$ cat src/rtl/elevator_pkg.sv
// Shared types and helpers for the SCAN elevator controller family.
package elevator_pkg;
  typedef enum logic [1:0] {
    IDLE      = 2'd0,
    MOVING    = 2'd1,
    DOOR_OPEN = 2'd2
  } state_t;

  localparam logic UP   = 1'b1;
  localparam logic DOWN = 1'b0;

  // Bits needed to index n floors (or hold 0..n-1), never less than one.
  function automatic int floor_w(input int n);
    return (n <= 2) ? 1 : $clog2(n);
  endfunction
endpackage

$ cat src/rtl/elevator_req_scan.sv
// Splits a request vector around the car position into above / below / here flags.
module elevator_req_scan
  import elevator_pkg::*;
#(
  parameter int NUM_FLOORS = 5,
  parameter int FLOOR_W    = floor_w(NUM_FLOORS)
) (
  input  logic [NUM_FLOORS-1:0] i_req_vec,
  input  logic [FLOOR_W-1:0]    i_cur,
  output logic                  o_above,
  output logic                  o_below,
  output logic                  o_here
);
  always_comb begin
    o_above = 1'b0;
    o_below = 1'b0;
    o_here  = 1'b0;
    for (int f = 0; f < NUM_FLOORS; f++) begin
      if (FLOOR_W'(f) > i_cur)  o_above = o_above | i_req_vec[f];
      if (FLOOR_W'(f) < i_cur)  o_below = o_below | i_req_vec[f];
      if (FLOOR_W'(f) == i_cur) o_here  = i_req_vec[f];
    end
  end
endmodule

$ cat src/rtl/elevator_controller_n.sv
// Single-car, N-floor SCAN elevator controller with door dwell and travel timers.
module elevator_controller_n
  import elevator_pkg::*;
#(
  parameter int NUM_FLOORS       = 5,
  parameter int DOOR_OPEN_CYCLES = 3,
  parameter int TRAVEL_CYCLES    = 4,
  localparam int FLOOR_W         = floor_w(NUM_FLOORS)
) (
  input  logic                  clk,
  input  logic                  rst,
  input  logic [NUM_FLOORS-1:0] buttons,
  output logic [FLOOR_W-1:0]    current_floor,
  output logic                  door_open,
  output logic                  moving,
  output logic                  direction,
  output logic [NUM_FLOORS-1:0] pending_reqs
);
  localparam int CNT_MAX = (DOOR_OPEN_CYCLES > TRAVEL_CYCLES) ? DOOR_OPEN_CYCLES : TRAVEL_CYCLES;
  localparam int CNT_W   = floor_w(CNT_MAX);
  localparam logic [CNT_W-1:0] DWELL_LD  = CNT_W'(DOOR_OPEN_CYCLES - 1);
  localparam logic [CNT_W-1:0] TRAVEL_LD = CNT_W'(TRAVEL_CYCLES - 1);

  state_t                  r_state, w_state;
  logic [FLOOR_W-1:0]      r_cur, w_cur, w_nf;
  logic                    r_dir, w_dir, r_door, w_door, r_moving, w_moving;
  logic [NUM_FLOORS-1:0]   r_pend, w_pend, w_req, w_mask_cur, w_mask_nf;
  logic [CNT_W-1:0]        r_dwell, w_dwell, r_travel, w_travel;
  logic                    w_above, w_below, w_here, w_req_nf, w_ahead, w_behind;

  elevator_req_scan #(.NUM_FLOORS(NUM_FLOORS), .FLOOR_W(FLOOR_W)) u_scan (
    .i_req_vec (w_req),
    .i_cur     (r_cur),
    .o_above   (w_above),
    .o_below   (w_below),
    .o_here    (w_here)
  );

  // A press is acted on at the same edge it is seen, so decisions use pending | buttons.
  always_comb begin
    w_req = r_pend | buttons;
    w_nf  = r_dir ? r_cur + 1'b1 : r_cur - 1'b1;
    for (int f = 0; f < NUM_FLOORS; f++) begin
      w_mask_cur[f] = (FLOOR_W'(f) == r_cur);
      w_mask_nf[f]  = (FLOOR_W'(f) == w_nf);
    end
    w_req_nf = |(w_req & w_mask_nf);
    w_ahead  = r_dir ? w_above : w_below;
    w_behind = r_dir ? w_below : w_above;
  end

  always_comb begin
    w_state  = r_state;
    w_cur    = r_cur;
    w_dir    = r_dir;
    w_door   = 1'b0;
    w_moving = 1'b0;
    w_pend   = w_req;
    w_dwell  = r_dwell;
    w_travel = r_travel;
    case (r_state)
      IDLE: begin
        if (w_here) begin
          w_state = DOOR_OPEN;
          w_door  = 1'b1;
          w_dwell = DWELL_LD;
          w_pend  = w_req & ~w_mask_cur;
        end else if ((r_dir & w_above) | (w_above & ~w_below)) begin
          w_dir    = UP;
          w_state  = MOVING;
          w_moving = 1'b1;
          w_travel = TRAVEL_LD;
        end else if (w_below) begin
          w_dir    = DOWN;
          w_state  = MOVING;
          w_moving = 1'b1;
          w_travel = TRAVEL_LD;
        end
      end
      MOVING: begin
        w_moving = 1'b1;
        if (r_travel == '0) begin
          w_cur = w_nf;
          if (w_req_nf) begin
            w_moving = 1'b0;
            w_door   = 1'b1;
            w_state  = DOOR_OPEN;
            w_dwell  = DWELL_LD;
            w_pend   = w_req & ~w_mask_nf;
          end else begin
            w_travel = TRAVEL_LD;
          end
        end else begin
          w_travel = r_travel - 1'b1;
        end
      end
      DOOR_OPEN: begin
        w_door = 1'b1;
        w_pend = w_req & ~w_mask_cur;
        // A press of this floor while open extends the dwell instead of queueing a revisit.
        if (w_here) begin
          w_dwell = DWELL_LD;
        end else if (r_dwell != '0) begin
          w_dwell = r_dwell - 1'b1;
        end else begin
          w_door = 1'b0;
          if (w_ahead | w_behind) begin
            w_dir    = w_ahead ? r_dir : ~r_dir;
            w_state  = MOVING;
            w_moving = 1'b1;
            w_travel = TRAVEL_LD;
          end else begin
            w_state = IDLE;
          end
        end
      end
      default: w_state = IDLE;
    endcase
  end

  always_ff @(posedge clk) begin
    if (rst) begin
      r_state  <= IDLE;
      r_cur    <= '0;
      r_dir    <= UP;
      r_door   <= 1'b0;
      r_moving <= 1'b0;
      r_pend   <= '0;
      r_dwell  <= '0;
      r_travel <= '0;
    end else begin
      r_state  <= w_state;
      r_cur    <= w_cur;
      r_dir    <= w_dir;
      r_door   <= w_door;
      r_moving <= w_moving;
      r_pend   <= w_pend;
      r_dwell  <= w_dwell;
      r_travel <= w_travel;
    end
  end

  assign current_floor = r_cur;
  assign door_open     = r_door;
  assign moving        = r_moving;
  assign direction     = r_dir;
  assign pending_reqs  = r_pend;
endmodule

$ cat config.mk
export PLATFORM = ihp-sg13g2
export DESIGN_NAME = elevator_controller_n
export DESIGN_NICKNAME = d
export VERILOG_FILES = /design/src/rtl/elevator_pkg.sv /design/src/rtl/elevator_req_scan.sv /design/src/rtl/elevator_controller_n.sv
export SDC_FILE = /design/constraint.sdc
export NUM_CORES = 1
export LEC_CHECK = 0
export ABC_AREA = 1
export BUFFER_PORTS_ARGS = -buffer_cell sg13g2_buf_2
export CAP_MARGIN = 20
export CORE_MARGIN = 25
export CORE_UTILIZATION = 35
export DETAILED_ROUTE_END_ITERATION = 8
export MAX_ROUTING_LAYER = Metal4
export PLACE_DENSITY_LB_ADDON = 0.08
export SYNTH_ARGS = -nofsm -noshare
export SYNTH_HDL_FRONTEND = slang
export SYNTH_SLANG_ARGS = --single-unit
export TNS_END_PERCENT = 30
$ cat constraint.sdc
create_clock -name clk -period 1.1 [get_ports clk]
set_input_delay 0.055 -clock clk [delete_from_list [all_inputs] [get_ports clk]]
set_output_delay 0.055 -clock clk [all_outputs]
set_load 0.02 [all_outputs]
# ---- Yosys cells after proc, flatten, opt, wreduce, memory -nomap -nowiden
# Index checks and enable logic that the tools add are counted.
dict set report word_totals {
  register_bits 17
  inputBits 7
  out_inout_bits 11
  word_cells 141
}
dict set report op_classes {
  add_sub_neg 4
  n_lt_le_gt_ge 9
  n_eq_ne 22
  muxes 66
  n_bitwise 19
  reduce_logical 13
}
# cell count
set op_table {}
lappend op_table {{1-bit 2-to-1 mux} 37}
lappend op_table {{2-bit 2-to-1 mux} 18}
lappend op_table {{2-bit case mux with 3 select lines} 3}
lappend op_table {{5-bit AND} 3}
lappend op_table {{5-bit 2-to-1 mux} 3}
lappend op_table {{5-bit case mux with 3 select lines} 1}
lappend op_table {{2-bit != test, second input constant} 7}
lappend op_table {{7-bit AND reduction} 2}
lappend op_table {{2-bit by 3-bit == test with 1-bit output, first input constant} 4}
lappend op_table {{5-bit NOT} 2}
lappend op_table {{5-bit AND reduction} 2}
lappend op_table {{1-bit bitwise OR} 9}
lappend op_table {{1-bit by 3-bit == test with 1-bit output, first input constant} 2}
lappend op_table {{3-bit == test, first input constant} 2}
lappend op_table {{2-bit by 3-bit greater-than comparator with 1-bit output, first input constant} 2}
lappend op_table {{3-bit logical NOT} 2}
lappend op_table {{1-bit by 3-bit less-than comparator with 1-bit output, first input constant} 2}
lappend op_table {{2-bit by 3-bit less-than comparator with 1-bit output, first input constant} 2}
lappend op_table {{3-bit != test, second input constant} 2}
lappend op_table {{1-bit case mux with 3 select lines} 2}
lappend op_table {{5-bit bitwise OR} 1}
lappend op_table {{5-bit OR reduction} 1}
lappend op_table {{2-bit logical NOT} 2}
lappend op_table {{4-bit by 3-bit != test with 1-bit output, second input constant} 1}
lappend op_table {{other kinds (17)} 21}

# ---- Logic depth before layout (Yosys ltp)
# Gate-level depths: netlist of run 1.
dict set report logic_depth {
  word_depth 16
  depth_mapped 14
  depth_no_buf 14
}

# ---- Cells and area by module
# From an unflattened synthesis of run 1, not the netlist that was laid out.
dict set report unflattened {
  cells_unflattened 166
  hier_area_um2 2104.7
}
# module instances cells_per_inst area_each_um2 seq_area_each_um2
set modules_own_cells {}
lappend modules_own_cells {elevator_controller_n 1 138 1876.1 832.8}
lappend modules_own_cells {elevator_req_scan 1 28 228.6 0.0}

# ---- Worst setup path before layout of run 1
# No wires, ideal clock.
dict set report synth_timing {
  kind {flip-flop to flip-flop}
  startpoint {register r_cur[0] (netlist: current_floor[0])}
  endpoint {register r_dwell[0]}
  setup_time_ps 118
  arrival_ps 1143
  required_ps 982
  path_slack_ps -161
  stages_incl_launch_ff 13
  path_buffers 0
  period_less_slack_ps 1261
  path_cell_list {dfrbpq_1 > nand3_1 > nand2_1 > nand2_1 > nand2_2 > nand3_1 > nor2_2 > nor2_2 > nand2_2 > nand2_2 > nand2_2 > nand2b_2 > nor2b_2}
}
dict set report synth_via {
  elab_chain_cells 8
  word_cells_on_any_way 26
  classes_between {add/sub: 2; eq/ne: 11; mux: 8; bitwise: 1; reduce/logical: 4}
}
# item line
set synth_rtl {}
lappend synth_rtl {{start: declaration} elevator_controller_n.sv:25} ;# logic [FLOOR_W-1:0] r_cur, w_cur, w_nf;
lappend synth_rtl {{start signal: assignment} elevator_controller_n.sv:133} ;# r_cur <= w_cur;
lappend synth_rtl {{parallel branches: the longest is 8 deep, another holds 3-bit by 1-bit subtractor with 3-bit output} -}
lappend synth_rtl {{end signal: assignment} elevator_controller_n.sv:138} ;# r_dwell <= w_dwell;
lappend synth_rtl {{end: declaration} elevator_controller_n.sv:28} ;# logic [CNT_W-1:0] r_dwell, w_dwell, r_travel, w_travel;
# Parallel ways; which one is timed is not known.
# A chain may end at the register's enable or synchronous reset.

# ---- Worst setup path in the final report of run 1
# Same ends and word-level chain as after synthesis.

==> flow_metrics.tcl, run 1 <==
set metrics [dict create \
    post-route-period-util_pct 117 \
    antenna_found_initial 0 \
    io_pins 18 \
    crit_top_cell "nand2_2" \
    clock_sinks 17 \
    pwr-share-comb_pct 49.0 \
    ys_warn_count 1 \
    fin_crit_ps 1290 \
    grt_max_degree 9 \
    max_freq_ghz 0.774 \
    rsz0062_at_grt "yes" \
    hold_viol_final 0 \
    grt.total_usage_pct 6.21 \
    crit_slowest_cell "dfrbpq_2" \
    p_leak_nw 167 \
    n_antenna_cell 0 \
    reg2reg_depth 13 \
    slew_viol_final 0 \
    cp.required_ps 1170 \
    fin_cells 260 \
    dp.final_hpwl_um 3750 \
    holdPathStages 2 \
    place_congestion 0.617 \
    dpl_cell_area_sq_mm 0.00271 \
    netlist.area_leader.share_pct 40.2 \
    switching_share_pct 36.8 \
    die_y_um 127 \
    min-delay-start "rst" \
    h-tree-depth 2 \
    layout_common_cells "buf_1, buf_2, nand2_2, tiehi, inv_1" \
    crit_arrival_ps 1360 \
    status "complete, but fails checks" \
    maxCapViolCount 0 \
    design_area_sq_mm 0.00299 \
    drtIter0Drc 53 \
    synthCells 158 \
    relSlewSlack_pct 90.7 \
    cts_tree "built" \
    setup_viol 11 \
    total_power_w 0.00297 \
    peakVddDrop_mv 14.2 \
    r2r_slack_ps -190 \
    worst_pin_slew_ps 233 \
    power.internal_w 0.00188 \
    violations "setup timing" \
    clk_pin_slew_ps 40 \
    grt_overflow 0 \
    hp-class "primary input to register" \
    crit_chain "nand2_2 -> nand2_2 -> nand2_2 -> nand2_2 -> nand2_2 -> nand3_1 -> nand2_1 -> nor2b_1 -> nand2_2 -> nand2_2 -> nand2_2 -> nand2b_2 -> nor2b_2" \
    wire_per_inst_um 19.2 \
    die_x_um 127 \
    fillers 342 \
    hold_buffers 0 \
    synthTopCellsByArea "dfrbpq_1, nor3_1, nand2_2" \
    drive_gt1_share_pct 30.0 \
    wirelength_um 5000 \
    crit_fanout 6 \
    power_density_mw_per_mm2 993 \
    finClkSkew_ps 4.04 \
    cts_max_path_buffers 2 \
    r2r-start "current_floor[0]" \
    whs_ps 21.7 \
    nWellTaps 0 \
    critPathBufInv 0 \
    final_common_cell "buf_1" \
    clockRootBuffer "buf_4" \
    syn_area_sq_mm 0.00207 \
    critPathTopFamily "simple AND/OR/NAND/NOR gates" \
    p_seq_share_pct 39.8 \
    syn_avg_cell_area_sq_um 13.1 \
    dieArea_sq_mm 0.0161 \
    fin_ws_ps -191 \
    cts_buffers 5 \
    detail_route.drc_violations 0 \
    coreArea_sq_mm 0.00548 \
    multi_input_area_sq_mm 0.00121 \
    nNetsFinal 266 \
    power.switching_w 0.00109 \
    dp.cells 240 \
    drv_fanout 0 \
    synth_cell_types 24 \
    synthToLayoutAreaGrowth_pct 44.4 \
    yosys.area.top_type "dfrbpq_1" \
    rr_endpoint "r_dwell[0]" \
    initial_core_util_pct 37.8 \
    core.rowCount 19 \
    num_vias 1335 \
    grt_pass1_vias 1294 \
    clk_latency_ps 190 \
    worst_setup_path_start_kind "register" \
    critPathKind "register to register" \
    drtPass1Iterations 4 \
    whs_endpoint "door_open" \
    synth-seq-cells 17 \
    max_stage_delay_ps 260 \
    detail-route-antenna-nets 0 \
    portBuffers 17 \
    pwr-share-clk_pct 11.2 \
    regArea_sq_um 838 \
    ys_seq_area_share_pct 40.2 \
    grt_pass1_wl_um 7920 \
    viasPerCell 5.13 \
    tns_ps -1480 \
    worst_setup_path_end_kind "register" \
]
## synth_stat cells (all sizes together)
| master | instances |
|---|---|
| nor4 | 3 |
| o21ai | 11 |
| inv | 19 |
| xnor2 | 1 |
| nand2 | 29 |
| and2 | 1 |
| nor3 | 17 |
| tiehi | 1 |
| dfrbpq | 17 |
| nor2 | 23 |
| a21oi | 12 |
| a22oi | 2 |
| buf | 1 |
| nor2b | 8 |
| nand3 | 10 |
| or2 | 1 |
| nand2b | 2 |
## worst reg2reg max path, stage delays in order (launching register included)
cell and delay (ps):
dfrbpq_2 260, nand2_2 110, nand2_2 70, nand2_2 60, nand2_2 40, nand2_2 110
nand3_1 70, nand2_1 60, nor2b_1 80, nand2_2 80, nand2_2 60, nand2_2 70
nand2b_2 40, nor2b_2 90
## logic make-up (layout without fill, tap and decap cells)
group	Yosys count	after routing	synth area share, %
other	1	17	0.350
AOI/OAI and AO/OA	25	25	11.1
buffers and inverters	20	106	6.21
DFF	17	17	40.2
xor gates and xnor gates	1	1	0.700
and+or+nand+nor	94	94	41.5
## cell type report
type / count / area share, %
timing repair buffer: 79 / 20.4
inverter: 19 / 4.18
clock inverter: 3 / 0.545
tie: 17 / 4.12
clock buffer: 5 / 2.42
sequential: 17 / 28.0
multi-input combinational: 120 / 40.3
## worst max-delay path by stage
stage	cells past startpoint	to	slack [ps]	start
floorplan	13	r_dwell[0]	-50	current_floor[0]
global placement	12	r_dwell[0]	-140	current_floor[0]
detailed placement	10	r_travel[0]	-160	current_floor[2]
CTS	13	r_dwell[0]	-160	current_floor[0]
global route	12	r_dwell[0]	-280	current_floor[0]
finish	13	r_dwell[0]	-190	current_floor[0]
## registers in the layout (all words and copies together) (netlist names)
register and count:
moving 1, r_state 2, current_floor 3, direction 1
r_travel 2, r_dwell 2, pending_reqs 5, door_open 1
## power groups by stage
stage	sequential, W	combinational (W)	clock, W
after floorplan	0.00124	0.000748	0
after global placement	0.00119	0.00127	0
after detailed placement	0.00119	0.00129	0
after CTS	0.00118	0.00137	0.000351
after global routing	0.00120	0.00163	0.000378
final	0.00118	0.00146	0.000334
## what timing repair did
action | CTS | global route
pin swaps | 10 | 12
gates resized for setup | 9 | 14
setup buffers | 9 | 3
endpoints found under the setup margin | 9 | 14
## metal layers
metal   up-vias  GRT usage, %  wire length, um
Metal1      718             -                -
Metal2      576          12.1             2850
Metal5        -             -                0
Metal3       41          6.47             1910
Metal4        0             0              231
## metrics by stage
| stage | utilization (%) | worst slack (ps) |
|---|---|---|
| 4_1_cts | 53.0 | -157 |
| 2_1_floorplan | - | -46.8 |
| 3_3_place_gp | 49.4 | -139 |
| 5_1_grt | 54.6 | -281 |
| 6_report | 54.6 | -191 |
| 3_5_place_dp | 49.4 | -163 |
(Power assumes the default switching activity.)
==> inputs of run 2 (changes only) <==
- CAP_MARGIN: 20 -> 25
- CORE_UTILIZATION: 35 -> 45
==> run 2 against run 1 <==
  * The run still ends with setup timing unresolved
  * Combinational power is 5% higher
  * Non-clock buffer count is 8 higher
  * Flip-flop and latch count stayed put
  * Wire length is 3.2% higher
  * Via count is 6.4% higher
  * Critical path type unchanged
  * Critical endpoint is now r_state[1]
  * Largest power group unchanged
==> flow_metrics.tcl, run 2 (synthesis gave the netlist of run 1 again) <==
set metrics [dict create \
    max_stage_delay_ps 250 \
    wirelength_um 5160 \
    grt_pass1_wl_um 8590 \
    crit_slowest_cell "dfrbpq_2" \
    slew_viol_final 0 \
    crit_arrival_ps 1350 \
    critPathTopFamily "simple AND/OR/NAND/NOR gates" \
    core.rowCount 17 \
    rsz0062_at_grt "yes" \
    critPathKind "register to register" \
    portBuffers 17 \
    relSlewSlack_pct 93.9 \
    p_leak_nw 93.5 \
    initial_core_util_pct 48.0 \
    drtPass1Iterations 4 \
    clockRootBuffer "buf_2" \
    worst_setup_path_end_kind "register" \
    nNetsFinal 274 \
    holdPathStages 2 \
    hp-class "primary input to register" \
    antenna_found_initial 0 \
    drive_gt1_share_pct 28.0 \
    min-delay-start "rst" \
    violations "setup timing" \
    io_pins 18 \
    critPathBufInv 2 \
    grt_pass1_vias 1420 \
    maxCapViolCount 0 \
    critical_path.startpoint "current_floor[0]" \
    wire_per_inst_um 19.3 \
    fin_util_pct 69.6 \
    final_common_cell "buf_1" \
    max_freq_ghz 0.784 \
    crit_chain "inv_8 -> nand2_2 -> nand2_2 -> nand3_1 -> nand2_2 -> nand3_1 -> nor2_2 -> nor2_2 -> nand2_2 -> nand2_2 -> buf_2 -> a21oi_2" \
    n_antenna_cell 0 \
    clk_pin_slew_ps 60 \
    peakVddDrop_mv 11.5 \
    dp.final_hpwl_um 3820 \
    grt.total_usage_pct 7.58 \
    setup_viol 13 \
    rr_endpoint "r_state[1]" \
    viasPerCell 5.30 \
    status "complete, but fails checks" \
    r2r-start "current_floor[0]" \
    worst_pin_slew_ps 153 \
    cp.required_ps 1170 \
    grt_max_degree 9 \
    fin_crit_ps 1270 \
    synthToLayoutAreaGrowth_pct 44.9 \
    die_y_um 118 \
    power_density_mw_per_mm2 982 \
    fin_ws_ps -175 \
    place_congestion 0.622 \
    post-route-period-util_pct 116 \
    hold_buffers 0 \
    drtIter0Drc 113 \
    h-tree-depth 2 \
    largest_reg_flops 5 \
    cts_buffers 5 \
    detail_route.drc_violations 0 \
    coreArea_sq_mm 0.00432 \
    die_x_um 118 \
    num_vias 1420 \
    nWellTaps 0 \
    grt_overflow 0 \
    clock_sinks 17 \
    crit_top_cell "nand2_2" \
    r2r_slack_ps -170 \
    cp.depth 12 \
    crit_fanout 6 \
    clk_latency_ps 190 \
    fillers 244 \
    finClkSkew_ps 7.09 \
    detail-route-antenna-nets 0 \
    dp_slack_ps -132 \
    whs_endpoint "r_state[0]" \
    drv_fanout 0 \
    worst_setup_path_start_kind "register" \
    dieArea_sq_mm 0.0139 \
    cts_max_path_buffers 2 \
    hold_viol_final 0 \
    reg2reg_depth 12 \
    layout_common_cells "buf_1, buf_2, inv_1, tiehi, nand2_2" \
    cts_tree "built" \
]
run 2: worst max-delay path by stage:
stage                   to
2_1_floorplan   r_dwell[0]
3_3_place_gp   r_travel[0]
3_5_place_dp   r_travel[0]
4_1_cts          direction
5_1_grt         r_state[1]
6_report        r_state[1]
run 2: final cells by class:
| cell class | count | area, sq um | area share (%) |
|---|---|---|---|
| multi-input cells | 120 | 1180 | 39.4 |
| flip-flops and latches | 17 | 838 | 27.9 |
| repair buffers | 87 | 673 | 22.4 |
| tie cells | 17 | 123 | 4.11 |
| inverters | 19 | 123 | 4.11 |
| clock buffers | 5 | 45.4 | 1.51 |
| clock inverters | 3 | 16.3 | 0.543 |
run 2: repair_timing:
item                                    CTS  global route
hold endpoints to repair                  0             0
setup buffers                            22             7
pin swaps                                10            15
gates resized for setup                   8            11
endpoints found under the setup margin    9            16
run 2: worst reg2reg max path: stages, from the launching register on:
cell      delay, ps
dfrbpq_2        250
inv_8            40
nand2_2          80
nand2_2          40
nand3_1          90
nand2_2          90
nand3_1         150
nor2_2          100
nor2_2           50
nand2_2          40
nand2_2          70
buf_2           100
a21oi_2          60
run 2: per-stage QoR:
stage                     instance area [sq um]  setup TNS [ps]  hold slack [ps]  power [W]  instances
final                                      3000           -1780             51.4    0.00295        268
after global routing                       3000           -3340             38.0    0.00316        268
after CTS                                  2940           -1190             45.4    0.00288        265
after detailed placement                   2670           -1060              249    0.00248        235
after global placement                     2670            -878              237    0.00244        235
after floorplan                            2200           -65.5              169    0.00199        174
run 2: layer usage:
layer	routed length, um	GRT usage, %
Metal4	371	0.504
Metal2	2810	14.5
Metal3	1980	7.74
Metal5	0	-
run 2: power breakdown:
group	internal, W	total (W)	switching, W
combinational	0.000658	0.00153	0.000867
sequential	0.00108	0.00118	0.000100
clock	0.0000985	0.000243	0.000145
total	0.00184	0.00295	0.00111
